**config.mk**
```make
export PLATFORM = ihp-sg13g2
export DESIGN_NAME = fb_load_ctrl
export DESIGN_NICKNAME = d
export VERILOG_FILES = /design/src/rtl/fb_pkg.sv /design/src/rtl/fb_xy_counter.sv /design/src/rtl/fb_load_ctrl.sv
export SDC_FILE = /design/constraint.sdc
export NUM_CORES = 1
export LEC_CHECK = 0
export BUFFER_PORTS_ARGS = -buffer_cell sg13g2_buf_4
export CAP_MARGIN = 10
export CORE_MARGIN = 18
export CORE_UTILIZATION = 60
export CTS_CLUSTER_DIAMETER = 40
export DETAILED_ROUTE_END_ITERATION = 6
export GPL_TIMING_DRIVEN = 1
export HOLD_SLACK_MARGIN = 0.12
export PLACE_DENSITY = 0.83
export SYNTH_ARGS = -nofsm -noshare
export SYNTH_HDL_FRONTEND = slang
export SYNTH_SLANG_ARGS = --single-unit
```
**constraint.sdc**
```tcl
create_clock -name clk -period 2.53 [get_ports clk]
set_input_delay 0.1265 -clock clk [delete_from_list [all_inputs] [get_ports clk]]
set_output_delay 0.1265 -clock clk [all_outputs]
set_load 0.005 [all_outputs]
```
**src/rtl/fb_pkg.sv**
```systemverilog
// Shared types and default frame geometry for the frame-buffer load controller.
package fb_pkg;

  localparam int FB_WIDTH  = 640;
  localparam int FB_HEIGHT = 480;

  typedef enum logic [1:0] {
    S_IDLE,
    S_FILL,
    S_FULL
  } state_t;

endpackage

```
**src/rtl/fb_xy_counter.sv**
```systemverilog
// Raster x/y position counter; load_origin places the counter just past pixel (0,0).
module fb_xy_counter
  import fb_pkg::*;
#(
  parameter int WIDTH  = FB_WIDTH,
  parameter int HEIGHT = FB_HEIGHT,
  parameter int ADDRW  = $clog2(WIDTH)
) (
  input  logic             clk,
  input  logic             rst,
  input  logic             clear,
  input  logic             step,
  input  logic             load_origin,
  output logic [ADDRW-1:0] x,
  output logic [ADDRW-1:0] y,
  output logic             last
);

  localparam logic [ADDRW-1:0] X_MAX = ADDRW'(WIDTH - 1);
  localparam logic [ADDRW-1:0] Y_MAX = ADDRW'(HEIGHT - 1);

  always_ff @(posedge clk or posedge rst) begin
    if (rst) begin
      x <= '0;
      y <= '0;
    end else if (clear) begin
      x <= '0;
      y <= '0;
    end else if (load_origin) begin
      x <= ADDRW'(1);
      y <= '0;
    end else if (step) begin
      if (x == X_MAX) begin
        x <= '0;
        y <= (y == Y_MAX) ? '0 : y + 1'b1;
      end else begin
        x <= x + 1'b1;
      end
    end
  end

  assign last = (x == X_MAX) && (y == Y_MAX);

endmodule

```
**src/rtl/fb_load_ctrl.sv**
```systemverilog
// Frame-buffer load controller: rasterises loader beats into write-port cycles.
// Define FB_LOAD_CTRL_DOUBLE_BUF_EN for double buffering with vsync-timed bank swaps.
module fb_load_ctrl
  import fb_pkg::*;
#(
  parameter int WIDTH  = FB_WIDTH,
  parameter int HEIGHT = FB_HEIGHT,
  parameter int ADDRW  = $clog2(WIDTH)
) (
  input  logic             clk,
  input  logic             rst,
  input  logic             pix_valid,
  output logic             pix_ready,
  input  logic             pix_data,
  input  logic             pix_sof,
  input  logic             vsync,
  output logic             mem_we,
  output logic [ADDRW-1:0] mem_wx,
  output logic [ADDRW-1:0] mem_wy,
  output logic             mem_wdata,
  output logic             mem_wbank,
  output logic             mem_rbank,
  output logic             frame_done,
  output logic             sync_err,
  output logic [15:0]      frames_shown
);

  state_t           state;
  logic             hs;
  logic             wr;
  logic             fin;
  logic             err;
  logic             cnt_clear;
  logic             cnt_step;
  logic             cnt_origin;
  logic             cnt_last;
  logic [ADDRW-1:0] cnt_x;
  logic [ADDRW-1:0] cnt_y;

  fb_xy_counter #(
    .WIDTH (WIDTH),
    .HEIGHT(HEIGHT),
    .ADDRW (ADDRW)
  ) u_xy (
    .clk        (clk),
    .rst        (rst),
    .clear      (cnt_clear),
    .step       (cnt_step),
    .load_origin(cnt_origin),
    .x          (cnt_x),
    .y          (cnt_y),
    .last       (cnt_last)
  );

  assign pix_ready = (state != S_FULL);
  assign hs        = pix_valid & pix_ready;

  // A start-of-frame beat always lands at (0,0), whether it opens or restarts a frame.
  always_comb begin
    wr         = 1'b0;
    fin        = 1'b0;
    err        = 1'b0;
    cnt_clear  = 1'b0;
    cnt_step   = 1'b0;
    cnt_origin = 1'b0;
    if (hs) begin
      if (pix_sof) begin
        wr         = 1'b1;
        cnt_origin = 1'b1;
        err        = (state == S_FILL);
      end else if (state == S_FILL) begin
        wr = 1'b1;
        if (cnt_last) begin
          fin       = 1'b1;
          cnt_clear = 1'b1;
        end else begin
          cnt_step = 1'b1;
        end
      end else begin
        err = 1'b1;
      end
    end
  end

`ifdef FB_LOAD_CTRL_DOUBLE_BUF_EN
  assign mem_wbank = ~mem_rbank;
`else
  logic unused_vsync;
  assign unused_vsync = vsync;
  assign mem_rbank    = 1'b0;
  assign mem_wbank    = 1'b0;
`endif

  always_ff @(posedge clk or posedge rst) begin
    if (rst) begin
      state        <= S_IDLE;
      mem_we       <= 1'b0;
      mem_wx       <= '0;
      mem_wy       <= '0;
      mem_wdata    <= 1'b0;
      frame_done   <= 1'b0;
      sync_err     <= 1'b0;
      frames_shown <= '0;
`ifdef FB_LOAD_CTRL_DOUBLE_BUF_EN
      mem_rbank    <= 1'b0;
`endif
    end else begin
      mem_we     <= wr;
      frame_done <= fin;
      if (wr) begin
        mem_wx    <= pix_sof ? '0 : cnt_x;
        mem_wy    <= pix_sof ? '0 : cnt_y;
        mem_wdata <= pix_data;
      end
      if (err) sync_err <= 1'b1;
      case (state)
        S_IDLE: if (hs && pix_sof) state <= S_FILL;
        S_FILL: begin
          if (fin) begin
`ifdef FB_LOAD_CTRL_DOUBLE_BUF_EN
            state <= S_FULL;
`else
            state        <= S_IDLE;
            frames_shown <= frames_shown + 16'd1;
`endif
          end
        end
`ifdef FB_LOAD_CTRL_DOUBLE_BUF_EN
        // vsync during the final handshake sees FILL here, so the swap waits for the next one.
        S_FULL: begin
          if (vsync) begin
            state        <= S_IDLE;
            mem_rbank    <= ~mem_rbank;
            frames_shown <= frames_shown + 16'd1;
          end
        end
`endif
        default: state <= S_IDLE;
      endcase
    end
  end

endmodule

```
==> results of run 1 <==
==> kinds of logic (layout without fill, tap and decap cells) <==
kind of cell / Yosys count / in the layout / share of synthesized area (%)
simple gates: 95 / 95 / 17.7
flops: 61 / 61 / 59.8
buf+inv: 40 / 113 / 4.83
compound gates: 37 / 37 / 7.60
xor+xnor: 30 / 30 / 8.71
mux: 3 / 3 / 1.09
other cells: 2 / 3 / 0.290
==> registers in the layout (all words and copies together) (netlist names), 10 cells and up <==
signal,count
u_xy.x,10
u_xy.y,10
mem_wy,10
mem_wx,10
frames_shown,16
==> through the flow <==
stage                     utilization, %  setup WS, ns  total power, uW
after floorplan                        -          1.13             1410
after global placement              72.0         0.991             1450
after detailed placement            72.0         0.959             1450
after CTS                           78.0         0.939             2190
after global routing                78.0         0.732             2250
final                               78.0         0.898             2180
==> synth_stat cells, drive strengths merged, types with 4 or more instances <==
cell type / count / share of area, %
o21ai: 8 / 1.5
dfrbpq: 61 / 60
a22oi: 23 / 5.0
buf: 12 / 1.8
nor2: 22 / 3.3
nand4: 13 / 2.8
and2: 10 / 1.8
a21oi: 5 / 0.91
nand2: 10 / 1.5
inv: 28 / 3.0
nand3: 13 / 2.4
xnor2: 18 / 5.2
xor2: 12 / 3.5
nand2b: 4 / 0.73
nor3: 8 / 1.7
==> power by group through the flow <==
stage | Combinational [uW] | Clock, uW | Sequential (uW)
global placement | 80.0 | 0 | 1370
floorplan | 48.2 | 0 | 1370
global route | 97.1 | 789 | 1360
detailed placement | 82.6 | 0 | 1370
finish | 87.4 | 738 | 1360
CTS | 87.4 | 747 | 1360
==> repair_timing <==
item | CTS | global route
hold endpoints to repair | 6 | 0
gates resized for setup | 0 | 0
hold buffers | 4 | 0
==> critical path, stage by stage, from the launching register on <==
cell and delay (ns):
dfrbpq_1 0.23, nand3_1 0.23, nor3_2 0.26, nand4_1 0.41, nor4_1 0.23, xnor2_1 0.14
==> worst max path at each step <==
stage / endpoint / slack, ns / start / cells past startpoint
final: frames_shown[11]$_DFFE_PP0P_ / 0.90 / u_xy.x[4]$_DFFE_PP0P_ / 5
after global routing: frames_shown[14]$_DFFE_PP0P_ / 0.73 / u_xy.x[4]$_DFFE_PP0P_ / 5
after CTS: frames_shown[14]$_DFFE_PP0P_ / 0.94 / u_xy.x[4]$_DFFE_PP0P_ / 5
after detailed placement: frames_shown[14]$_DFFE_PP0P_ / 0.96 / u_xy.x[4]$_DFFE_PP0P_ / 5
after global placement: frames_shown[14]$_DFFE_PP0P_ / 0.99 / u_xy.x[4]$_DFFE_PP0P_ / 5
after floorplan: frame_done$_DFF_PP0_ / 1.13 / rst / 1
==> routing by layer <==
layer	part of all wire [%]	routed length [um]
Metal3	40	3540
Metal4	3.2	282
Metal5	0	0
Metal2	57	5100
==> layout make-up <==
| cell class | instances | area share (%) |
|---|---|---|
| Clock buffer | 17 | 6.37 |
| Sequential cell | 61 | 48.6 |
| Multi-Input combinational cell | 165 | 28.5 |
| Clock inverter | 3 | 0.265 |
| Timing Repair Buffer | 65 | 13.4 |
| Tie cell | 3 | 0.354 |
| Inverter | 28 | 2.48 |
==> impl_metrics.py, run 1 <==
metrics = {
    "status": {
        "status": "finished, violations left",
        "violations": "fanout limit",
    },
    "clock_network": {
        "cts_buffers": 17,
        "cts_tree": "built",
        "post-cts-setup-buffers": 0,
        "clk_path_buf_depth": 2,
        "clk_latency_ns": 0.33,
        "htree_levels": 4,
        "ctsRootBufferMaster": "buf_4",
        "clock_sinks": 61,
        "clkTransAtPathRegs_ns": 0.03,
    },
    "power": {
        "power-per-cell-area_mw_per_mm2": 355,
        "switching_share_pct": 15.0,
        "p_sw_uw": 327,
        "pwr-share-clk_pct": 33.8,
        "p_int_uw": 1860,
        "p_comb_share_pct": 4.0,
        "pwr-share-seq_pct": 62.2,
        "vdd.ir_drop.worst_mv": 3.93,
        "leakage_uw": 0.158,
    },
    "routing": {
        "detail_route.first_pass.iterations": 4,
        "drc": 0,
        "drtIter0Drc": 110,
        "wl_per_cell_um": 26.1,
        "avgViaCountPerCell": 6.23,
        "detail-route-antenna-nets": 0,
        "routed_wl_mm": 8.92,
        "vias": 2130,
    },
    "floorplanning": {
        "num_rows": 23,
        "core_mm2": 0.00789,
        "nWellTaps": 0,
        "fp.dieArea_mm2": 0.0162,
        "start_util_pct": 63.4,
        "die_h_um": 127,
        "die_w_um": 127,
        "ioPinCount": 49,
    },
    "sta": {
        "drv_fanout": 1,
        "slew_viol_final": 0,
        "relSlewSlack_pct": 84.1,
        "finalSetupViolCount": 0,
        "clock-skew-final_ns": 0.00385,
        "fin_crit_ns": 1.63,
        "worst_slew_pin_slew_ns": 0.398,
        "finalCritPeriodShare_pct": 64.5,
        "fmax_mhz": 613,
        "hold_violations": 0,
        "hold-worst-slack_ns": 0.149,
        "rsz0062_at_grt": "false",
        "setup_tns_ns": 0,
    },
    "placed_design": {
        "place.gp.congestion": 0.472,
        "placed_cell_area_mm2": 0.00568,
        "place_inst": 318,
        "portBuffers": 44,
        "hpwl_mm": 6.60,
    },
    "cells_and_area": {
        "multi_input_area_mm2": 0.00176,
        "stdcell_area_mm2": 0.00615,
        "seq_area_mm2": 0.00299,
        "nets": 347,
        "final_common_cell": "dfrbpq_1",
        "final_cells": 342,
        "drive_gt1_share_pct": 18.7,
        "layout_common_cells": "dfrbpq_1, buf_4, inv_1",
        "n_antenna_cell": 0,
        "num-fill-cells": 306,
        "area_delta_synth_final_pct": 23.1,
    },
    "critical_path": {
        "endpoint_kind": "register",
        "regToRegSetupSlack_ns": 0.90,
        "worst_r2r_endpoint": "frames_shown[11]$_DFFE_PP0P_",
        "reg2reg_depth": 5,
        "cp-start-kind": "register",
        "crit_type": "register to register",
        "path_max_fanout": 6,
        "cp.arrival_ns": 1.83,
        "required_ns": 2.72,
        "r2r-start": "u_xy.x[4]$_DFFE_PP0P_",
    },
    "grt": {
        "grt_use_metal2_pct": 23.2,
        "grt_pass1_wl_mm": 14.6,
        "grt_usage_pct": 8.33,
        "grt_max_degree": 17,
        "antenna_found_initial": 0,
        "use_metal4_pct": 0,
        "use_metal3_pct": 11.6,
        "grt_pass1_vias": 2229,
        "grt_overflow": 0,
        "busiest_layer": "Metal2",
    },
    "synth": {
        "synth-seq-cells": 61,
        "ys_types": 29,
        "synth_area_mm2": 0.00500,
        "syn_inst": 268,
        "yosys_most_used_dff": "dfrbpq_1",
        "ys_seq_area_share_pct": 59.8,
        "avgSynthCellArea_um2": 18.7,
        "yosys_warnings": 1,
    },
    "min_path": {
        "hp-class": "primary input to async pin",
    },
    "flow_run": {
        "max_cap_violations": 0,
    },
}
No activity file was read; power rests on OpenSTA's default activity.
==> run 2, diff against run 1 <==
--- a/config.mk
+++ b/config.mk
@@ -5,15 +5,16 @@
 export SDC_FILE = /design/constraint.sdc
 export NUM_CORES = 1
 export LEC_CHECK = 0
+export ABC_AREA = 1
 export BUFFER_PORTS_ARGS = -buffer_cell sg13g2_buf_4
 export CAP_MARGIN = 10
 export CORE_MARGIN = 18
-export CORE_UTILIZATION = 60
+export CORE_UTILIZATION = 56
 export CTS_CLUSTER_DIAMETER = 40
 export DETAILED_ROUTE_END_ITERATION = 6
 export GPL_TIMING_DRIVEN = 1
 export HOLD_SLACK_MARGIN = 0.12
-export PLACE_DENSITY = 0.83
+export PLACE_DENSITY = 0.77
 export SYNTH_ARGS = -nofsm -noshare
 export SYNTH_HDL_FRONTEND = slang
 export SYNTH_SLANG_ARGS = --single-unit
==> constraint.sdc (replaced) <==
create_clock -name clk -period 1.54 [get_ports clk]
set_input_delay 0.077 -clock clk [delete_from_list [all_inputs] [get_ports clk]]
set_output_delay 0.077 -clock clk [all_outputs]
set_load 0.005 [all_outputs]
==> run 2 against run 1 <==
Effect of this change: the flow still finishes with violations (fanout limit); fmax is 14% higher; highest routed layer unchanged; design area grew 5.2%; critical path depth up 4; setup slack got worse by 0.79 ns; non-clock buffer count rose by 16; count of clock-buffer cells in the layout stayed put; sequential share of layout area fell by 2.4 points.
==> impl_metrics.py, run 2 <==
metrics = {
    "status": {
        "status": "finished, violations left",
        "violations": "fanout limit",
    },
    "cells_and_area": {
        "stdcell_area_mm2": 0.00648,
        "n_antenna_cell": 0,
        "area_delta_synth_final_pct": 25.2,
        "num-fill-cells": 447,
        "regMostFlops": "frames_shown",
        "drive_gt1_share_pct": 18.2,
        "nets": 418,
        "final_common_cell": "nand2_1",
        "largest_reg_flops": 16,
        "layout_common_cells": "nand2_1, dfrbpq_1, buf_4",
    },
    "placed_design": {
        "place.gp.congestion": 0.488,
        "portBuffers": 44,
        "placed_cell_area_mm2": 0.00594,
        "hpwl_mm": 6.61,
    },
    "clock_network": {
        "ctsRootBufferMaster": "buf_4",
        "cts_tree": "built",
        "clock_sinks": 61,
        "htree_levels": 4,
        "clkTransAtPathRegs_ns": 0.03,
        "clk_latency_ns": 0.33,
        "cts_buffers": 17,
        "clk_path_buf_depth": 2,
    },
    "synth": {
        "synth_commonest_cells": "nand2_1, dfrbpq_1, inv_1, o21ai_1, nor2_1",
        "synth_top_area_cell": "dfrbpq_1",
        "syn_inst": 320,
        "synth-seq-cells": 61,
        "ys_types": 27,
        "synth.most_common_cell": "nand2_1",
        "synth_area_mm2": 0.00517,
        "yosys_warnings": 1,
        "yosys_most_used_dff": "dfrbpq_1",
        "ys_seq_area_share_pct": 57.7,
        "synth_area_leaders": "dfrbpq_1, nand2_1, o21ai_1",
        "avgSynthCellArea_um2": 16.2,
        "synth_top_area_share_pct": 57.7,
    },
    "critical_path": {
        "cp-start-kind": "register",
        "path_max_fanout": 8,
        "endpoint_kind": "register",
        "required_ns": 1.74,
        "reg2reg_depth": 9,
        "cp.arrival_ns": 1.63,
        "worst_r2r_endpoint": "frames_shown[2]$_DFFE_PP0P_",
        "regToRegSetupSlack_ns": 0.11,
        "r2r-start": "u_xy.x[1]$_DFFE_PP0P_",
        "crit_type": "register to register",
    },
    "routing": {
        "drc": 0,
        "wl_per_cell_um": 20.7,
        "vias": 2264,
        "routed_wl_mm": 8.54,
        "drtIter0Drc": 141,
        "detail_route.first_pass.iterations": 4,
        "detail-route-antenna-nets": 0,
        "avgViaCountPerCell": 5.48,
    },
    "floorplanning": {
        "fp.dieArea_mm2": 0.0175,
        "ioPinCount": 49,
        "die_w_um": 132,
        "start_util_pct": 57.3,
        "nWellTaps": 0,
        "core_mm2": 0.00903,
        "die_h_um": 132,
        "num_rows": 25,
    },
    "sta": {
        "worst_slew_pin_slew_ns": 0.247,
        "hold_violations": 0,
        "finalCritPeriodShare_pct": 92.8,
        "finalSetupViolCount": 0,
        "fin_crit_ns": 1.43,
        "fmax_mhz": 700,
        "clock-skew-final_ns": 0.00589,
        "relSlewSlack_pct": 90.1,
        "drv_fanout": 1,
        "hold-worst-slack_ns": 0.291,
        "slew_viol_final": 0,
    },
    "min_path": {
        "hold_start": "mem_wy[6]$_DFFE_PP0P_",
        "min_to": "mem_wy[6]$_DFFE_PP0P_",
        "hold_depth": 2,
        "hp-class": "register to register",
    },
    "grt": {
        "grt_usage_pct": 7.24,
        "antenna_found_initial": 0,
        "grt_pass1_vias": 2322,
        "grt_overflow": 0,
        "grt_max_degree": 17,
        "grt_pass1_wl_mm": 14.1,
    },
    "power": {
        "leakage_uw": 0.199,
        "power-per-cell-area_mw_per_mm2": 562,
        "vdd.ir_drop.worst_mv": 4.56,
    },
    "flow_run": {
        "max_cap_violations": 0,
    },
}
run 2: changes by cell type after synthesis, sizes merged, moves of 4 or more:
cell	before	now
a22oi	23	0
nor3	8	13
nand3	13	17
a21oi	5	9
xor2	12	4
inv	28	42
and2	10	1
nand2	10	73
o21ai	8	40
nand4	13	2
run 2: area by class of cell:
class	instances	area [um2]	share of cell area (%)
Tie cell	3	21.8	0.336
Clock buffer	17	392	6.05
Clock inverter	3	16.3	0.252
Multi-Input combinational cell	206	1870	28.8
Sequential cell	61	2990	46.1
Inverter	42	232	3.59
Timing Repair Buffer	81	960	14.8
run 2: kinds of logic (layout without fill, tap and decap cells):
logic type                Yosys count  after routing  synth area share, %
AOI/OAI and AO/OA                  51             51                 9.12
xor gates and xnor gates           20             20                 5.61
buffers and inverters              51            143                 6.10
DFF                                61             61                 57.7
muxes                               1              1                0.351
other                               2              3                0.281
and+or+nand+nor                   134            134                 20.8
run 2: worst max-delay path, stage by stage (launching register included):
cell and delay [ns]:
dfrbpq_1 0.19, nand2_1 0.11, nor3_2 0.12, nand3_1 0.14, nor2b_2 0.13, nand2_2 0.09
nor3_2 0.20, buf_1 0.15, inv_2 0.08, o21ai_1 0.09
run 2: layer usage:
metal / wire, um / up-vias / global-route usage, %
Metal1: - / 1261 / -
Metal3: 3690 / 30 / 11.0
Metal4: 127 / 0 / 0.136
Metal2: 4720 / 973 / 18.9
Metal5: 0 / - / 0
run 2: report_power, final:
group	switching [uW]	internal (uW)
Clock	432	786
Sequential	26.0	2200
Combinational	114	85.2
Total	571	3070
run 2: worst max-delay path by stage:
| stage | start | endpoint | slack, ns | cells after the start |
|---|---|---|---|---|
| 5_1_grt | u_xy.x[0]$_DFFE_PP0P_ | frames_shown[8]$_DFFE_PP0P_ | -0.02 | 9 |
| 6_report | u_xy.x[1]$_DFFE_PP0P_ | frames_shown[2]$_DFFE_PP0P_ | 0.11 | 9 |
| 3_3_place_gp | u_xy.x[1]$_DFFE_PP0P_ | frames_shown[5]$_DFFE_PP0P_ | 0.15 | 9 |
| 2_1_floorplan | rst | frame_done$_DFF_PP0_ | 0.18 | 1 |
| 4_1_cts | u_xy.x[1]$_DFFE_PP0P_ | frames_shown[3]$_DFFE_PP0P_ | 0.08 | 9 |
| 3_5_place_dp | u_xy.x[1]$_DFFE_PP0P_ | frames_shown[3]$_DFFE_PP0P_ | 0.08 | 9 |
run 2: through the flow:
stage               setup slack [ns]  setup TNS (ns)  utilization [%]  cells  total power (uW)
floorplan                      0.185               0                -    321              2350
global placement               0.152               0             65.8    384              2430
CTS                           0.0810               0             71.1    408              3670
finish                         0.111               0             71.8    413              3640
detailed placement            0.0839               0             65.8    384              2440
global route                 -0.0240         -0.0579             71.8    413              3760
run 2: repair_timing:
action / in CTS / in global routing
endpoints found under the hold margin: 9 / 3
setup buffers: 0 / 4
setup endpoints to repair: 0 / 13
resized for setup: 0 / 4
hold buffers: 4 / 1
==> run 3, diff against run 2 <==
--- a/config.mk
+++ b/config.mk
@@ -15,6 +15,7 @@
 export GPL_TIMING_DRIVEN = 1
 export HOLD_SLACK_MARGIN = 0.12
 export PLACE_DENSITY = 0.77
+export RECOVER_POWER = 50
 export SYNTH_ARGS = -nofsm -noshare
 export SYNTH_HDL_FRONTEND = slang
 export SYNTH_SLANG_ARGS = --single-unit
==> run 3 against run 2 <==
Effect of this change: the flow still finishes with violations (fanout limit); count of clock-buffer cells in the layout did not move; utilization barely moved; sequential power barely moved; routed wire length rose by 0.48%; worst hold slack got worse by 0.0083 ns; total power fell by 0.30%; critical path type unchanged.
==> impl_metrics.py, run 3 (synthesis results as in run 2) <==
metrics = {
    "floorplanning": {
        "num_rows": 25,
        "core_mm2": 0.00903,
        "ioPinCount": 49,
        "die_h_um": 132,
        "nWellTaps": 0,
        "die_w_um": 132,
        "start_util_pct": 57.3,
        "fp.dieArea_mm2": 0.0175,
    },
    "routing": {
        "routed-wl-metal3_mm": 3.75,
        "detail_route.first_pass.iterations": 4,
        "vias": 2293,
        "detail-route-antenna-nets": 0,
        "drc": 0,
        "wl_per_cell_um": 20.8,
        "avgViaCountPerCell": 5.55,
        "wl_metal4_um": 181,
        "drtIter0Drc": 131,
        "routed_wl_mm": 8.58,
        "drt-metal2-wl_mm": 4.65,
    },
    "grt": {
        "grt_pass1_vias": 2322,
        "grt_max_degree": 17,
        "grt_pass1_wl_mm": 14.1,
        "grt_overflow": 0,
        "grt_usage_pct": 7.24,
        "antenna_found_initial": 0,
    },
    "clock_network": {
        "clkTransAtPathRegs_ns": 0.03,
        "htree_levels": 4,
        "clk_path_buf_depth": 2,
        "cts_buffers": 17,
        "clock_sinks": 61,
        "ctsRootBufferMaster": "buf_4",
        "cts_tree": "built",
        "clk_latency_ns": 0.33,
    },
    "min_path": {
        "min_to": "mem_wy[4]$_DFFE_PP0P_",
        "hold_start": "mem_wy[4]$_DFFE_PP0P_",
        "hp-class": "register to register",
        "hold_depth": 2,
    },
    "critical_path": {
        "required_ns": 1.74,
        "r2r-start": "u_xy.x[1]$_DFFE_PP0P_",
        "endpoint_kind": "register",
        "path_max_fanout": 8,
        "cp.arrival_ns": 1.63,
        "cp-start-kind": "register",
        "crit_type": "register to register",
        "regToRegSetupSlack_ns": 0.11,
        "reg2reg_depth": 9,
        "worst_r2r_endpoint": "frames_shown[2]$_DFFE_PP0P_",
    },
    "cells_and_area": {
        "n_antenna_cell": 0,
        "nets": 418,
        "largest_reg_flops": 16,
        "regMostFlops": "frames_shown",
        "final_common_cell": "nand2_1",
        "num-fill-cells": 449,
        "area_delta_synth_final_pct": 25.1,
        "drive_gt1_share_pct": 7.75,
        "layout_common_cells": "nand2_1, dfrbpq_1, inv_1",
    },
    "sta": {
        "drv_fanout": 1,
        "fin_crit_ns": 1.43,
        "fin_ws_ns": 0.111,
        "slew_viol_final": 0,
        "worst_slew_pin_slew_ns": 0.231,
        "fmax_mhz": 700,
        "relSlewSlack_pct": 90.8,
        "finalSetupViolCount": 0,
        "finalCritPeriodShare_pct": 92.8,
        "hold_violations": 0,
        "clock-skew-final_ns": 0.00594,
    },
    "power": {
        "vdd.ir_drop.worst_mv": 4.59,
        "power-per-cell-area_mw_per_mm2": 561,
        "leakage_uw": 0.192,
        "power_uw": 3630,
    },
    "status": {
        "violations": "fanout limit",
        "status": "finished, violations left",
    },
    "flow_run": {
        "max_cap_violations": 0,
    },
    "placed_design": {
        "hpwl_mm": 6.61,
        "portBuffers": 44,
        "place.gp.congestion": 0.488,
        "pre_cts_ws_ns": 0.0839,
    },
}
[run 3: changes by cell type in the layout (fill, tap and decap cells not counted)]
cell | previous run | this run
buf_1 | 28 | 29
dlygate4sd2_1 | 0 | 41
buf_4 | 45 | 4
inv_1 | 43 | 44
buf_2 | 4 | 3
inv_2 | 2 | 1
[run 3: timing repair]
action	CTS	global route
setup endpoints to repair	0	13
hold buffers	4	1
setup buffers	0	4
gates resized for setup	0	4
endpoints found under the hold margin	9	3
[run 3: worst max-delay path by stage]
stage / cells past startpoint / startpoint / endpoint
after floorplan: 1 / rst / frame_done$_DFF_PP0_
after detailed placement: 9 / u_xy.x[1]$_DFFE_PP0P_ / frames_shown[3]$_DFFE_PP0P_
after CTS: 9 / u_xy.x[1]$_DFFE_PP0P_ / frames_shown[3]$_DFFE_PP0P_
after global placement: 9 / u_xy.x[1]$_DFFE_PP0P_ / frames_shown[5]$_DFFE_PP0P_
after global routing: 9 / u_xy.x[0]$_DFFE_PP0P_ / frames_shown[8]$_DFFE_PP0P_
final: 9 / u_xy.x[1]$_DFFE_PP0P_ / frames_shown[2]$_DFFE_PP0P_
[run 3: critical path: stages (launching register included)]
cell	delay [ns]
dfrbpq_1	0.19
nand2_1	0.11
nor3_2	0.12
nand3_1	0.14
nor2b_2	0.13
nand2_2	0.09
nor3_2	0.20
buf_1	0.14
inv_2	0.08
o21ai_1	0.09
[run 3: layer usage]
metal | vias to the layer above | part of all wire [%] | GRT usage (%)
Metal5 | - | 0 | 0
Metal4 | 0 | 2.1 | 0.136
Metal3 | 35 | 44 | 11.0
Metal2 | 998 | 54 | 18.9
Metal1 | 1260 | - | -
[run 3: final cells by class]
class,instances,area (um2),area share [%]
flip-flops and latches,61,2990,46.2
multi-input cells,206,1870,28.8
repair buffers,81,958,14.8
clock buffers,17,392,6.05
inverters,42,230,3.56
tie cells,3,21.8,0.336
clock inverters,3,16.3,0.252
[run 3: report_power, final]
group / switching (uW) / total (uW) / internal, uW
combinational: 113 / 193 / 79.8
clock: 429 / 1220 / 786
sequential: 23.7 / 2220 / 2200
total: 566 / 3630 / 3070
[run 3: metrics by stage]
stage               setup TNS (ns)  cells  util [%]  cell area, um2  hold WS (ns)
detailed placement               0    384      65.8            5940         0.275
CTS                              0    408      71.1            6420         0.125
floorplan                        0    321         -            5180         0.190
global route               -0.0573    413      71.7            6470         0.301
global placement                 0    384      65.8            5940         0.270
finish                           0    413      71.7            6470         0.283
